===== src/rtl/writeback_select_unit.sv =====
// Registered write-back select: picks ALU, extended load data or PC+4 and
// presents one write-back beat per instruction, waiting on slow memory loads.
module writeback_select_unit #(
   parameter int DATA_W     = 64,
   parameter int REG_ADDR_W = 5,
   parameter int ZERO_REG   = 31
) (
   input  logic                  clk,
   input  logic                  rst_n,
   input  logic                  in_valid,
   output logic                  in_ready,
   input  logic [DATA_W-1:0]     ALU_Result,
   input  logic [DATA_W-1:0]     PC_Plus4,
   input  logic [1:0]            MemtoReg,
   input  logic [1:0]            LoadSize,
   input  logic                  LoadSigned,
   input  logic                  RegWrite_in,
   input  logic [REG_ADDR_W-1:0] Rd_in,
   input  logic                  mem_rsp_valid,
   input  logic [DATA_W-1:0]     ReadData,
   output logic                  wb_valid,
   output logic                  RegWrite,
   output logic [REG_ADDR_W-1:0] WriteReg,
   output logic [DATA_W-1:0]     WriteData,
   output logic                  spurious_rsp
);

   localparam int MSB_W = $clog2(DATA_W);
   localparam logic [REG_ADDR_W-1:0] XZR = REG_ADDR_W'(ZERO_REG);

   typedef enum logic {IDLE, WAIT_MEM} state_t;

   state_t                r_state;
   state_t                w_nextState;
   logic                  w_accept;
   logic                  w_isLoad;
   logic                  w_rspTaken;
   logic [DATA_W-1:0]     w_selData;
   logic [MSB_W-1:0]      w_fieldMsb;
   logic                  w_fill;
   logic [DATA_W-1:0]     w_loadExt;

   logic [REG_ADDR_W-1:0] r_rd;
   logic                  r_regWriteCap;
   logic [1:0]            r_size;
   logic                  r_signed;
   logic                  r_wbValid;
   logic                  r_regWrite;
   logic [REG_ADDR_W-1:0] r_writeReg;
   logic [DATA_W-1:0]     r_writeData;
   logic                  r_spurious;

   assign in_ready     = (r_state == IDLE);
   assign w_accept     = in_valid && in_ready;
   assign w_isLoad     = (MemtoReg == 2'b01);
   assign w_rspTaken   = (r_state == WAIT_MEM) && mem_rsp_valid;
   assign w_selData    = (MemtoReg == 2'b10) ? PC_Plus4 : ALU_Result;

   assign wb_valid     = r_wbValid;
   assign RegWrite     = r_regWrite;
   assign WriteReg     = r_writeReg;
   assign WriteData    = r_writeData;
   assign spurious_rsp = r_spurious;

   always_ff @(posedge clk or negedge rst_n) begin
      if (!rst_n) begin
         r_state <= IDLE;
      end else begin
         r_state <= w_nextState;
      end
   end

   always_comb begin
      w_nextState = r_state;
      case (r_state)
         IDLE:     if (w_accept && w_isLoad) w_nextState = WAIT_MEM;
         WAIT_MEM: if (mem_rsp_valid) w_nextState = IDLE;
         default:  w_nextState = IDLE;
      endcase
   end

   // A 64-bit double on a 32-bit datapath degenerates to a full-width word.
   always_comb begin
      w_fieldMsb = MSB_W'(DATA_W - 1);
      case (r_size)
         2'b00:   w_fieldMsb = MSB_W'(7);
         2'b01:   w_fieldMsb = MSB_W'(15);
         2'b10:   w_fieldMsb = MSB_W'(31);
         default: w_fieldMsb = MSB_W'(DATA_W - 1);
      endcase
      w_fill    = r_signed & ReadData[w_fieldMsb];
      w_loadExt = '0;
      for (int i = 0; i < DATA_W; i++) begin
         w_loadExt[i] = (i <= int'(w_fieldMsb)) ? ReadData[i] : w_fill;
      end
   end

   always_ff @(posedge clk or negedge rst_n) begin
      if (!rst_n) begin
         r_rd          <= '0;
         r_regWriteCap <= 1'b0;
         r_size        <= 2'b00;
         r_signed      <= 1'b0;
         r_wbValid     <= 1'b0;
         r_regWrite    <= 1'b0;
         r_writeReg    <= '0;
         r_writeData   <= '0;
         r_spurious    <= 1'b0;
      end else begin
         r_wbValid  <= 1'b0;
         r_regWrite <= 1'b0;
         if ((r_state == IDLE) && mem_rsp_valid) begin
            r_spurious <= 1'b1;
         end
         if (w_accept) begin
            r_rd          <= Rd_in;
            r_regWriteCap <= RegWrite_in;
            r_size        <= LoadSize;
            r_signed      <= LoadSigned;
            if (!w_isLoad) begin
               r_wbValid   <= 1'b1;
               r_regWrite  <= RegWrite_in && (Rd_in != XZR);
               r_writeReg  <= Rd_in;
               r_writeData <= w_selData;
            end
         end else if (w_rspTaken) begin
            r_wbValid   <= 1'b1;
            r_regWrite  <= r_regWriteCap && (r_rd != XZR);
            r_writeReg  <= r_rd;
            r_writeData <= w_loadExt;
         end
      end
   end

endmodule


===== config.mk =====
export PLATFORM = ihp-sg13g2
export DESIGN_NAME = writeback_select_unit
export DESIGN_NICKNAME = d
export VERILOG_FILES = /design/src/rtl/writeback_select_unit.sv
export SDC_FILE = /design/constraint.sdc
export NUM_CORES = 1
export LEC_CHECK = 0
export BUFFER_PORTS_ARGS = -buffer_cell sg13g2_buf_2
export CAP_MARGIN = 20
export CORE_ASPECT_RATIO = 1.2
export CORE_MARGIN = 22
export CORE_UTILIZATION = 25
export DETAILED_ROUTE_END_ITERATION = 10
export PLACE_DENSITY = 0.51
export SYNTH_ARGS = -nofsm -noshare
export SYNTH_HDL_FRONTEND = slang
export SYNTH_SLANG_ARGS = --single-unit
export TNS_END_PERCENT = 5

===== constraint.sdc =====
create_clock -name clk -period 1.1 [get_ports clk]
set_input_delay 0.22 -clock clk [delete_from_list [all_inputs] [get_ports clk]]
set_output_delay 0.22 -clock clk [all_outputs]
set_load 0.02 [all_outputs]

* Word-level counts from Yosys, hierarchy flattened *
Index checks and enable logic that the tools add are counted.

operators by class
  order comparisons = 64
  eq/ne operators = 7
  muxes and demuxes = 82
  bitwise gates (word level) = 2
  reductions and logical operators = 9

operators with widths
  kind                                                                    count
  64-bit two-way mux                                                      4
  6-bit <= comparator (first input constant)                              32
  5-bit by 6-bit <= comparator with 1-bit output (first input constant)   16
  1-bit two-way mux                                                       72
  4-bit by 6-bit <= comparator with 1-bit output (first input constant)   8
  3-bit by 6-bit <= comparator with 1-bit output (first input constant)   4
  6-bit one-hot mux with 3 select lines                                   1
  5-bit two-way mux                                                       3
  2-bit by 6-bit <= comparator with 1-bit output (first input constant)   2
  5-bit != test (second input constant)                                   2
  6-bit by 7-bit < comparator with 1-bit output (second input constant)   1
  1-bit binary-select mux with 6-bit select                               1
  1-bit by 6-bit <= comparator with 1-bit output (first input constant)   1
  1-bit logical AND                                                       6
  2-bit by 1-bit equality test with 1-bit output (second input constant)  2
  2-bit equality test (second input constant)                             2
  2-bit zero test                                                         1
  2-bit != test (second input constant)                                   1
  1-bit one-hot mux with 2 select lines                                   1
  2-bit AND reduction                                                     1
  2-bit nonzero test                                                      1
  1-bit AND                                                               1
  1-bit inverter                                                          1

word-level totals
  bits in registers = 82
  bits of input ports = 207
  output and inout bits = 73
  logic and storage cells = 174

* Depth between registers and ports, before layout *
Gate-level depths: netlist of run 1.

  depth after elaboration = 8
  gate-level depth with buffers = 8
  gate-level depth less buffers = 5

* Worst setup path before layout of run 1 *
OpenSTA, ideal clock, no wires.

  path type = register to register
  start = register r_size[1]
  end = register r_writeData[34], in the netlist WriteData[34]
  setup time = 0.121 ns
  arrival time = 0.872 ns
  data required time = 0.979 ns
  path slack = 0.106 ns
  stages on the path, launching flop included = 7
  path buffers = 2
  cells stage by stage = dfrbpq_1 -> mux2_1 -> a221oi_1 -> buf_4 -> buf_8 -> and2_1 -> o21ai_1

between the ends
  longest elaborated chain between the ends = 8

ends and longest elaborated chain
  what                                         RTL line  text
  start, declared                              45        logic [1:0] r_size;
  start signal, assigned                       118       r_size <= LoadSize;
  2-bit equality test (tied with other cells)  85        case (r_size)
  6-bit one-hot mux with 3 select lines (*)    85
  1-bit binary-select mux with 6-bit select    91        w_fill = r_signed & ReadData[w_fieldMsb];
  1-bit two-way mux (not written as such)      91
  1-bit AND                                    91
  1-bit two-way mux (*)                        94        w_loadExt[i] = (i <= int'(w_fieldMsb)) ? ReadData[i] : w_fill;
  64-bit two-way mux (*)                       126       end else if (w_rspTaken) begin
  64-bit two-way mux (*)                       115       if (w_accept) begin
  end signal, assigned                         124       r_writeData <= w_selData;
  end signal, assigned                         130       r_writeData <= w_loadExt;
  end, declared                                50        logic [DATA_W-1:0] r_writeData;

Every way passes the cells marked *; elsewhere a longest branch is shown, timed or not. The select of a mux whose other input is x is not followed.
A chain may end at the register's enable or synchronous reset.

* Final worst setup path of run 1 *
  start = register r_size[1]
  end = register r_writeData[33], in the netlist WriteData[33]

The elaborated chain is that of the path after synthesis.

==> results of run 1 <==
-- per-layer routing --
| layer | wire length (um) | part of all wire | vias up |
|---|---|---|---|
| Metal5 | 0 | 0 | - |
| Metal4 | 321 | 0.011 | 0 |
| Metal3 | 13400 | 0.46 | 39 |
| Metal2 | 15100 | 0.52 | 2231 |
| Metal1 | - | - | 2677 |
-- stage by stage --
step	hold slack (ns)	cell area, um2	instances	util
detailed placement	0.275	12300	892	0.341
CTS	0.0852	13200	924	0.365
global placement	0.271	12300	892	0.341
finish	0.112	13400	932	0.371
floorplan	0.279	9070	545	-
global route	0.0857	13400	932	0.371
-- Yosys cell counts, drive strengths merged, types with 3 or more instances --
cell type | number | area share
nand2 | 114 | 0.091
o21ai | 105 | 0.11
dfrbpq | 82 | 0.44
mux2 | 79 | 0.16
and2 | 61 | 0.061
buf | 44 | 0.074
inv | 18 | 0.014
a221oi | 10 | 0.016
a21o | 9 | 0.013
a21oi | 9 | 0.0096
nand4 | 4 | 0.0048
nor2b | 4 | 0.0044
nand2b | 3 | 0.0030
-- path summary, 6_finish.rpt --
check / startpoint / end / slack, ns / depth (start not counted)
worst min-delay path: LoadSigned / r_signed / 0.11 / 2
max in group asynchronous: rst_n / WriteData[42] / 0.54 / 3
worst max-delay path: r_size[1] / WriteData[33] / 0.03 / 6
worst min register to register: WriteData[46] / WriteData[46] / 0.28 / 2
worst max register to register: r_size[1] / WriteData[33] / 0.03 / 6
min in group asynchronous: rst_n / WriteData[11] / 0.20 / 1
-- flip-flops by register name (all words and copies together), names as in the netlist, 2 cells and up --
name,count
r_size,2
WriteReg,5
r_rd,5
WriteData,64
-- layout make-up --
type / count / area (um2) / share of cell area
multi-input combinational: 401 / 4250 / 0.318
timing repair buffer: 400 / 4170 / 0.311
sequential: 82 / 4020 / 0.300
clock inverter: 14 / 76.2 / 0.00569
clock buffer: 17 / 749 / 0.0559
inverter: 18 / 127 / 0.00948
-- worst max-delay path: cells and delay by family, from the launching register on --
kind                   cells  cell delay [ns]
AOI/OAI and AO/OA          2             0.27
buffers and inverters      2             0.23
DFF                        1             0.20
muxes                      1             0.16
and+or+nand+nor            1             0.08
-- power groups by stage --
stage / Clock (uW) / Sequential, uW / Combinational (uW)
2_1_floorplan: 0 / 5460 / 1090
3_3_place_gp: 0 / 5140 / 2730
3_5_place_dp: 0 / 5150 / 2730
4_1_cts: 3370 / 5130 / 2750
5_1_grt: 3490 / 5180 / 3030
6_report: 3280 / 5120 / 2780
-- what timing repair did --
item,4_1_cts,5_1_grt
gates resized for setup,6,18
hold buffers,0,0
endpoints found under the setup margin,58,61
hold endpoints to repair,0,0
pin swaps,2,4
setup buffers,1,8
-- kinds of logic (layout without fill, tap and decap cells) --
family | after synthesis | after routing | share of synthesized area
AO/OA/AOI/OAI | 134 | 134 | 0.144
buffers and inverters | 62 | 449 | 0.0881
flip-flops | 82 | 82 | 0.443
multiplexers | 79 | 79 | 0.158
AND/OR/NAND/NOR | 188 | 188 | 0.166
==> results.md, run 1 <==
| Parameter | Value |
|---|---|
| Skew final | 0.00305 ns |
| Pre-antenna DRT Iters | 4 |
| Global Route Metal2 Usage | 0.164 |
| Final setup violation count | 0 |
| Total net switching power | 2680 uW |
| Layout-stage area growth over the synthesis result | 47.7% |
| WL/cell | 30.8 um |
| Cell at the slowest stage of the critical path | a221oi_1 |
| Outcome | complete, but fails checks |
| Initial detailed-routing violation count | 180 |
| Cts bufs inserted | 17 |
| Sinks on Clock Net | 82 |
| Power density over the cells | 835 nW/um2 |
| Violated checks | max-fanout violations |
| Residual DRC count | 0 |
| Routed via count | 4947 |
| Final hold viol count | 0 |
| Largest fanout on the critical path | 7 |
| Clock tree from TritonCTS | built |
| Share of the clock period used by the worst path after layout | 0.976 |
| Actual transition at the worst max-transition pin | 0.245 ns |
| Combinational cell fraction of total power | 0.249 |
| Post-layout worst setup margin | 0.0265 ns |
| Most frequent cells in the layout | 302 x buf_2, 114 x nand2_1, 105 x o21ai_1, 80 x dfrbpq_1, 79 x mux2_1 |
| Initial antenna violation count | 0 |
| Crit path required time | 1.28 ns |
| Vias per cell | 5.31 |
| Total core area | 36100 um2 |
| WP data arrival | 1.25 ns |
| Kind of path behind the tightest hold check | in -> reg |
| Syn Nets | 752 |
| Stage delay of the slowest cell on the critical path | 0.21 ns |
| Cell Chain, Critical Path | mux2_1, a221oi_1, buf_8, buf_8, and2_1, o21ai_1 |
| Maximum capacitance violations | 0 |
| Average cell area after synthesis | 16.6 um2 |
| HPWL Detailed | 24500 um |
| Most common cell type on the critical path | buf_8 |
| Gate count after technology mapping | 545 |
| Leakage power total | 1.52 uW |
| Internal Pwr Total | 8500 uW |
| Synthesis warning total | 1 |
| Launching element type of the critical path | flop |
| Count of nets left with antenna violations after detail routing | 0 |
| Final net count | 1127 |
| Clock buffer depth | 2 |
| Largest vdd supply drop | 6.24 mV |
| Number of global-route vias before repair | 5531 |
| GRT Residual Overflow | 0 |
| Cell area after synthesis | 9070 um2 |
| Die Span Y | 253 um |
| Worst setup path class | reg -> reg |
| Fraction of Metal4 tracks used by global routing | 0.00168 |
| Initial core utilization | 0.251 |
| Number of storage elements in the synthesis netlist | 82 |
| Grt Metal3 use | 0.117 |
| Global routing's busiest layer | Metal2 |
| Floorplan row count | 55 |
| Power Total | 11200 uW |
| Clock root buffer | buf_8 |
| Pin count of the biggest net entering global routing | 17 |
| Total routing resource utilization after global routing | 0.0694 |
| Min Tclk post-route | 1.07 ns |
| Maximum achievable frequency | 0.932 GHz |
| Worst slew slack as a fraction of its limit | 0.902 |
| Accumulated negative setup slack | 0 ns |
| Die area | 55000 um2 |
| Portion of the post-synthesis area used by sequential elements | 0.443 |
| Antenna Diode Count | 0 |
| Number of placed I/O pins | 280 |
| Count of unique library cells instantiated by Yosys | 23 |
| Latest clock arrival within the worst-skew pair | 0.30 ns |
| Switching share of power | 0.240 |
| Setup repair after global routing missed its margin | true |
| Tapcell count | 0 |
| Worst setup EP type | flop |
| Routed Wire Length | 28800 um |
| Dpl ws | -0.208 ns |
| Synth Flop Type | dfrbpq_1 |
| Last weighted congestion value of the routability-driven placer | 0.610 |
| Count of H-tree levels built during CTS | 4 |
| Sequential fraction of design power | 0.458 |
| Clock Pin Slew Worst Setup and Hold Paths | 0.03 ns |
| DIE WIDTH | 218 um |
| Share of layout cells above drive strength 1 | 0.401 |
| Max Slew Vio Count | 0 |
| Pins over their fanout limit | 1 |
| Clock network power share | 0.293 |
| Layout filler cell count | 2364 |
| Most common library cell in the layout ignoring fill and taps | buf_2 |
| Wire length of the first global-routing pass | 41900 um |
| Port Buffer Count | 279 |
Note: power is estimated with default switching activity, not from simulation.
==> run 2: changes to the inputs <==
- CORE_ASPECT_RATIO: 1.2 -> 0.6
==> results.md, run 2 (synthesis results as in run 1) <==
| Parameter | Value |
|---|---|
| Floorplan row count | 38 |
| Worst setup EP type | flop |
| Flop2flop setup slack | -0.01 ns |
| Count of H-tree levels built during CTS | 4 |
| Kind of path behind the tightest hold check | in -> reg |
| Number of global-route vias before repair | 5513 |
| Antenna Diode Count | 0 |
| Number of placed I/O pins | 280 |
| Detailed-routing wirelength on Metal2 | 15300 um |
| Count of nets left with antenna violations after detail routing | 0 |
| Die Span Y | 192 um |
| Worst setup path class | reg -> reg |
| HPWL Detailed | 24900 um |
| Power Total | 11200 uW |
| Initial core utilization | 0.257 |
| Latest clock arrival within the worst-skew pair | 0.30 ns |
| Post-Place Cell Area | 12400 um2 |
| Most frequent cells in the layout | 299 x buf_2, 114 x nand2_1, 105 x o21ai_1, 80 x dfrbpq_1, 79 x mux2_1 |
| Largest vdd supply drop | 13.2 mV |
| Post-layout worst setup margin | -0.0141 ns |
| Setup repair after global routing missed its margin | true |
| Startpoint of the worst register-to-register path | r_size[1] |
| Die area | 55500 um2 |
| Most common library cell in the layout ignoring fill and taps | buf_2 |
| Skew final | 0.00531 ns |
| Clock buffer depth | 2 |
| Final standard cell area without fillers | 13400 um2 |
| Number of cells traversed by the worst hold path | 2 |
| Sinks on Clock Net | 82 |
| Vias per cell | 5.37 |
| Launching element type of the critical path | flop |
| WL/cell | 31.5 um |
| Outcome | complete, but fails checks |
| GRT Residual Overflow | 0 |
| Post-layout utilization of the core | 0.379 |
| Total routing resource utilization after global routing | 0.0683 |
| R2r worst-path depth | 7 |
| Leakage power total | 1.47 uW |
| Actual transition at the worst max-transition pin | 0.243 ns |
| Worst Min Path Start | mem_rsp_valid |
| Port Buffer Count | 279 |
| Final setup violation count | 3 |
| Min Tclk post-route | 1.11 ns |
| Amount of wire on Metal3 after detailed routing | 13700 um |
| Critical R2R Capture | WriteData[61] |
| Clock root buffer | buf_8 |
| Initial antenna violation count | 0 |
| Power density over the cells | 835 nW/um2 |
| Pins over their fanout limit | 1 |
| Largest fanout on the critical path | 8 |
| Maximum achievable frequency | 0.898 GHz |
| Total length of routed Metal4 wires | 144 um |
| Clock Pin Slew Worst Setup and Hold Paths | 0.03 ns |
| Flip-flop count of the largest register after layout | 64 |
| Total core area | 35300 um2 |
| Pre-antenna DRT Iters | 4 |
| Final net count | 1119 |
| Last weighted congestion value of the routability-driven placer | 0.606 |
| Final hold viol count | 0 |
| Endpoint of the worst hold path | r_state |
| Maximum capacitance violations | 0 |
| Tapcell count | 0 |
| Layout-stage area growth over the synthesis result | 47.5% |
| Clock tree from TritonCTS | built |
| Violated checks | max-fanout violations, negative setup slack |
| Layout filler cell count | 2318 |
| Cts bufs inserted | 17 |
| Crit path required time | 1.28 ns |
| Share of layout cells above drive strength 1 | 0.400 |
| Residual DRC count | 0 |
| Worst Hold Margin | 0.0986 ns |
| Initial detailed-routing violation count | 166 |
| Routed via count | 4962 |
| Max Slew Vio Count | 0 |
| Routed Wire Length | 29100 um |
| DIE WIDTH | 290 um |
| WP data arrival | 1.29 ns |
| Wire length of the first global-routing pass | 42000 um |
| Crit. Startpoint | r_size[1] |
| Pin count of the biggest net entering global routing | 17 |
| Share of the clock period used by the worst path after layout | 1.01 |
| Worst slew slack as a fraction of its limit | 0.903 |
## run 2: worst max path at each step
stage | to | slack (ns) | depth (start not counted)
6_report | WriteData[61] | -0.01 | 7
5_1_grt | WriteData[61] | -0.10 | 7
4_1_cts | WriteData[61] | -0.05 | 7
3_5_place_dp | WriteData[28] | -0.17 | 6
3_3_place_gp | WriteData[34] | -0.17 | 8
2_1_floorplan | WriteData[34] | 0.11 | 6
## run 2: metrics by stage
stage	setup slack (ns)	TNS, ns	std cells
3_3_place_gp	-0.169	-6.32	889
5_1_grt	-0.103	-1.61	924
2_1_floorplan	0.106	0	545
6_report	-0.0141	-0.0264	924
4_1_cts	-0.0476	-0.528	921
3_5_place_dp	-0.166	-7.32	889
## run 2: layout make-up
type                    count  area (um2)  share of cell area
clock buffers              17         749              0.0560
clock inverters            14        76.2             0.00570
flip-flops and latches     82        4020               0.301
inverters                  18         127             0.00950
multi-input cells         401        4250               0.318
repair buffers            392        4150               0.310
## run 2: critical path, stage by stage (launching register included)
cell and delay (ns):
dfrbpq_2 0.20, mux2_1 0.17, a221oi_1 0.17, buf_2 0.14, buf_8 0.09, buf_8 0.08, and2_1 0.08, o21ai_1 0.07
## run 2: timing repair
action,4_1_cts,5_1_grt
resized for setup,6,6
endpoints found under the setup margin,44,57
hold buffers,0,0
setup buffers,1,3
endpoints found under the hold margin,0,0
pin swaps,17,7
## run 2: layer usage
layer   share of wire  global-route usage
Metal5              0                   0
Metal4         0.0050                   0
Metal2           0.52               0.160
Metal3           0.47               0.118
## run 2: report_power, final
group | internal, uW | switching (uW)
clock network | 2210 | 1050
registers | 4900 | 228
logic | 1370 | 1420
==> run 3: changes to the inputs <==
- clock period: 1.1 -> 0.95 ns (I/O delays scaled with it)
==> results.md, run 3 (synthesis results as in run 1) <==
| Parameter | Value |
|---|---|
| Most common library cell in the layout ignoring fill and taps | buf_2 |
| Post-CTS Hold Fix Bufs | 0 |
| Total routing resource utilization after global routing | 0.0696 |
| WP data arrival | 1.26 ns |
| Final hold viol count | 0 |
| Vias per cell | 5.28 |
| Maximum capacitance violations | 0 |
| Clock root buffer | buf_8 |
| Initial antenna violation count | 0 |
| WL/cell | 31.7 um |
| Leakage power total | 1.46 uW |
| Count of H-tree levels built during CTS | 4 |
| Residual DRC count | 0 |
| Floorplan row count | 38 |
| GRT Residual Overflow | 0 |
| Pre-antenna DRT Iters | 4 |
| Cts bufs inserted | 17 |
| Outcome | complete, but fails checks |
| Post-Place Cell Area | 12600 um2 |
| Final setup violation count | 67 |
| Initial detailed-routing violation count | 142 |
| Global routing's busiest layer | Metal2 |
| Maximum achievable frequency | 0.913 GHz |
| Share of the clock period used by the worst path after layout | 1.15 |
| Launching element type of the critical path | flop |
| Routed Wire Length | 29700 um |
| Worst setup path class | reg -> reg |
| Fraction of Metal4 tracks used by global routing | 0 |
| Crit path required time | 1.11 ns |
| Antenna Diode Count | 0 |
| Cell Chain, Critical Path | buf_8, nor2_2, a221oi_1, buf_2, buf_8, and2_1, o21ai_1 |
| Pins over their fanout limit | 1 |
| Number of global-route vias before repair | 5732 |
| Worst Hold Margin | 0.0730 ns |
| Total area of multi-input combinational cells | 4270 um2 |
| Layout-stage area growth over the synthesis result | 50.7% |
| Last weighted congestion value of the routability-driven placer | 0.609 |
| Tapcell count | 0 |
| Most frequent cells in the layout | 298 x buf_2, 112 x nand2_1, 105 x o21ai_1, 80 x dfrbpq_1, 79 x mux2_1 |
| Clock buffer depth | 2 |
| Worst slew slack as a fraction of its limit | 0.912 |
| Wire length of the first global-routing pass | 43000 um |
| Actual transition at the worst max-transition pin | 0.221 ns |
| Final net count | 1132 |
| Seq. cell area | 4020 um2 |
| Largest vdd supply drop | 14.9 mV |
| Flip-flop count of the largest register after layout | 64 |
| Kind of path behind the tightest hold check | in -> reg |
| Final standard cell area without fillers | 13700 um2 |
| Clock Pin Slew Worst Setup and Hold Paths | 0.03 ns |
| Number of placed I/O pins | 280 |
| Accumulated negative setup slack | -4.85 ns |
| Flop2flop setup slack | -0.15 ns |
| Share of layout cells above drive strength 1 | 0.407 |
| Min Tclk post-route | 1.10 ns |
| Setup repair after global routing missed its margin | true |
| Worst setup EP type | flop |
| HPWL Detailed | 25400 um |
| Count of nets left with antenna violations after detail routing | 0 |
| Latest clock arrival within the worst-skew pair | 0.29 ns |
| Initial core utilization | 0.257 |
| Cell at the slowest stage of the critical path | a221oi_1 |
| Die Span Y | 192 um |
| Grt Metal3 use | 0.121 |
| Port Buffer Count | 279 |
| Clock tree from TritonCTS | built |
| Largest fanout on the critical path | 4 |
| Die area | 55500 um2 |
| Skew final | 0.00449 ns |
| DIE WIDTH | 290 um |
| Total core area | 35300 um2 |
| Global Route Metal2 Usage | 0.162 |
| Post-layout worst setup margin | -0.146 ns |
| Stage delay of the slowest cell on the critical path | 0.23 ns |
| Violated checks | max-fanout violations, negative setup slack |
| Power density over the cells | 957 nW/um2 |
| Max Slew Vio Count | 0 |
| Layout filler cell count | 2266 |
| Most common cell type on the critical path | buf_8 |
| Pin count of the biggest net entering global routing | 17 |
| Sinks on Clock Net | 82 |
| Routed via count | 4951 |
==> run 3: cell types whose count changed in the layout (fill, tap and decap cells not counted), moves of 2 or more <==
cell / delta
nand2_1: -2
buf_8: +7
and2_1: -2
nand2_2: +2
buf_1: +6
and2_2: +2
buf_16: +2
==> run 3: per-layer routing <==
layer,vias to the layer above,wire length (um),part of all wire
Metal2,2243,15600,0.52
Metal5,-,0,0
Metal4,0,115,0.0039
Metal3,18,14000,0.47
Metal1,2690,-,-
==> run 3: worst max-delay path: cells and delay by family (launching register included) <==
| kind | cells | cell delay [ns] |
|---|---|---|
| buf+inv | 3 | 0.35 |
| compound gates | 2 | 0.31 |
| flops | 1 | 0.20 |
| simple gates | 2 | 0.11 |
==> run 3: repair_timing <==
action,4_1_cts,5_1_grt
resized for setup,20,10
pin swaps,10,11
setup endpoints to repair,70,70
hold endpoints to repair,0,0
setup buffers,3,0
==> run 3: layout make-up <==
type / instances / share of cell area
repair buffers: 405 / 0.324
multi-input cells: 401 / 0.312
flip-flops and latches: 82 / 0.294
clock buffers: 17 / 0.0548
inverters: 18 / 0.00930
clock inverters: 14 / 0.00558
==> run 3: worst paths after layout <==
path / to / depth (start not counted) / start
max: WriteData[25] / 7 / r_size[1]
min: RegWrite / 3 / RegWrite_in
max reg2reg: WriteData[25] / 7 / r_size[1]
min reg2reg: WriteData[56] / 2 / WriteData[56]
max in group asynchronous: r_rd[0] / 3 / rst_n
min in group asynchronous: WriteData[0] / 2 / rst_n
==> run 3: where the power goes <==
part | total, uW | switching [uW] | internal [uW]
Combinational | 3350 | 1660 | 1680
Sequential | 5940 | 269 | 5670
Clock | 3800 | 1240 | 2560
==> run 3: per-stage QoR <==
stage          total power [uW]  utilization  worst slack, ns  cells
2_1_floorplan              7590            -         -0.00215    545
4_1_cts                   13200        0.385           -0.138    937
6_report                  13100        0.387           -0.146    937
3_5_place_dp               9240        0.357           -0.223    903
5_1_grt                   13700        0.387           -0.212    937
3_3_place_gp               9250        0.357           -0.225    903
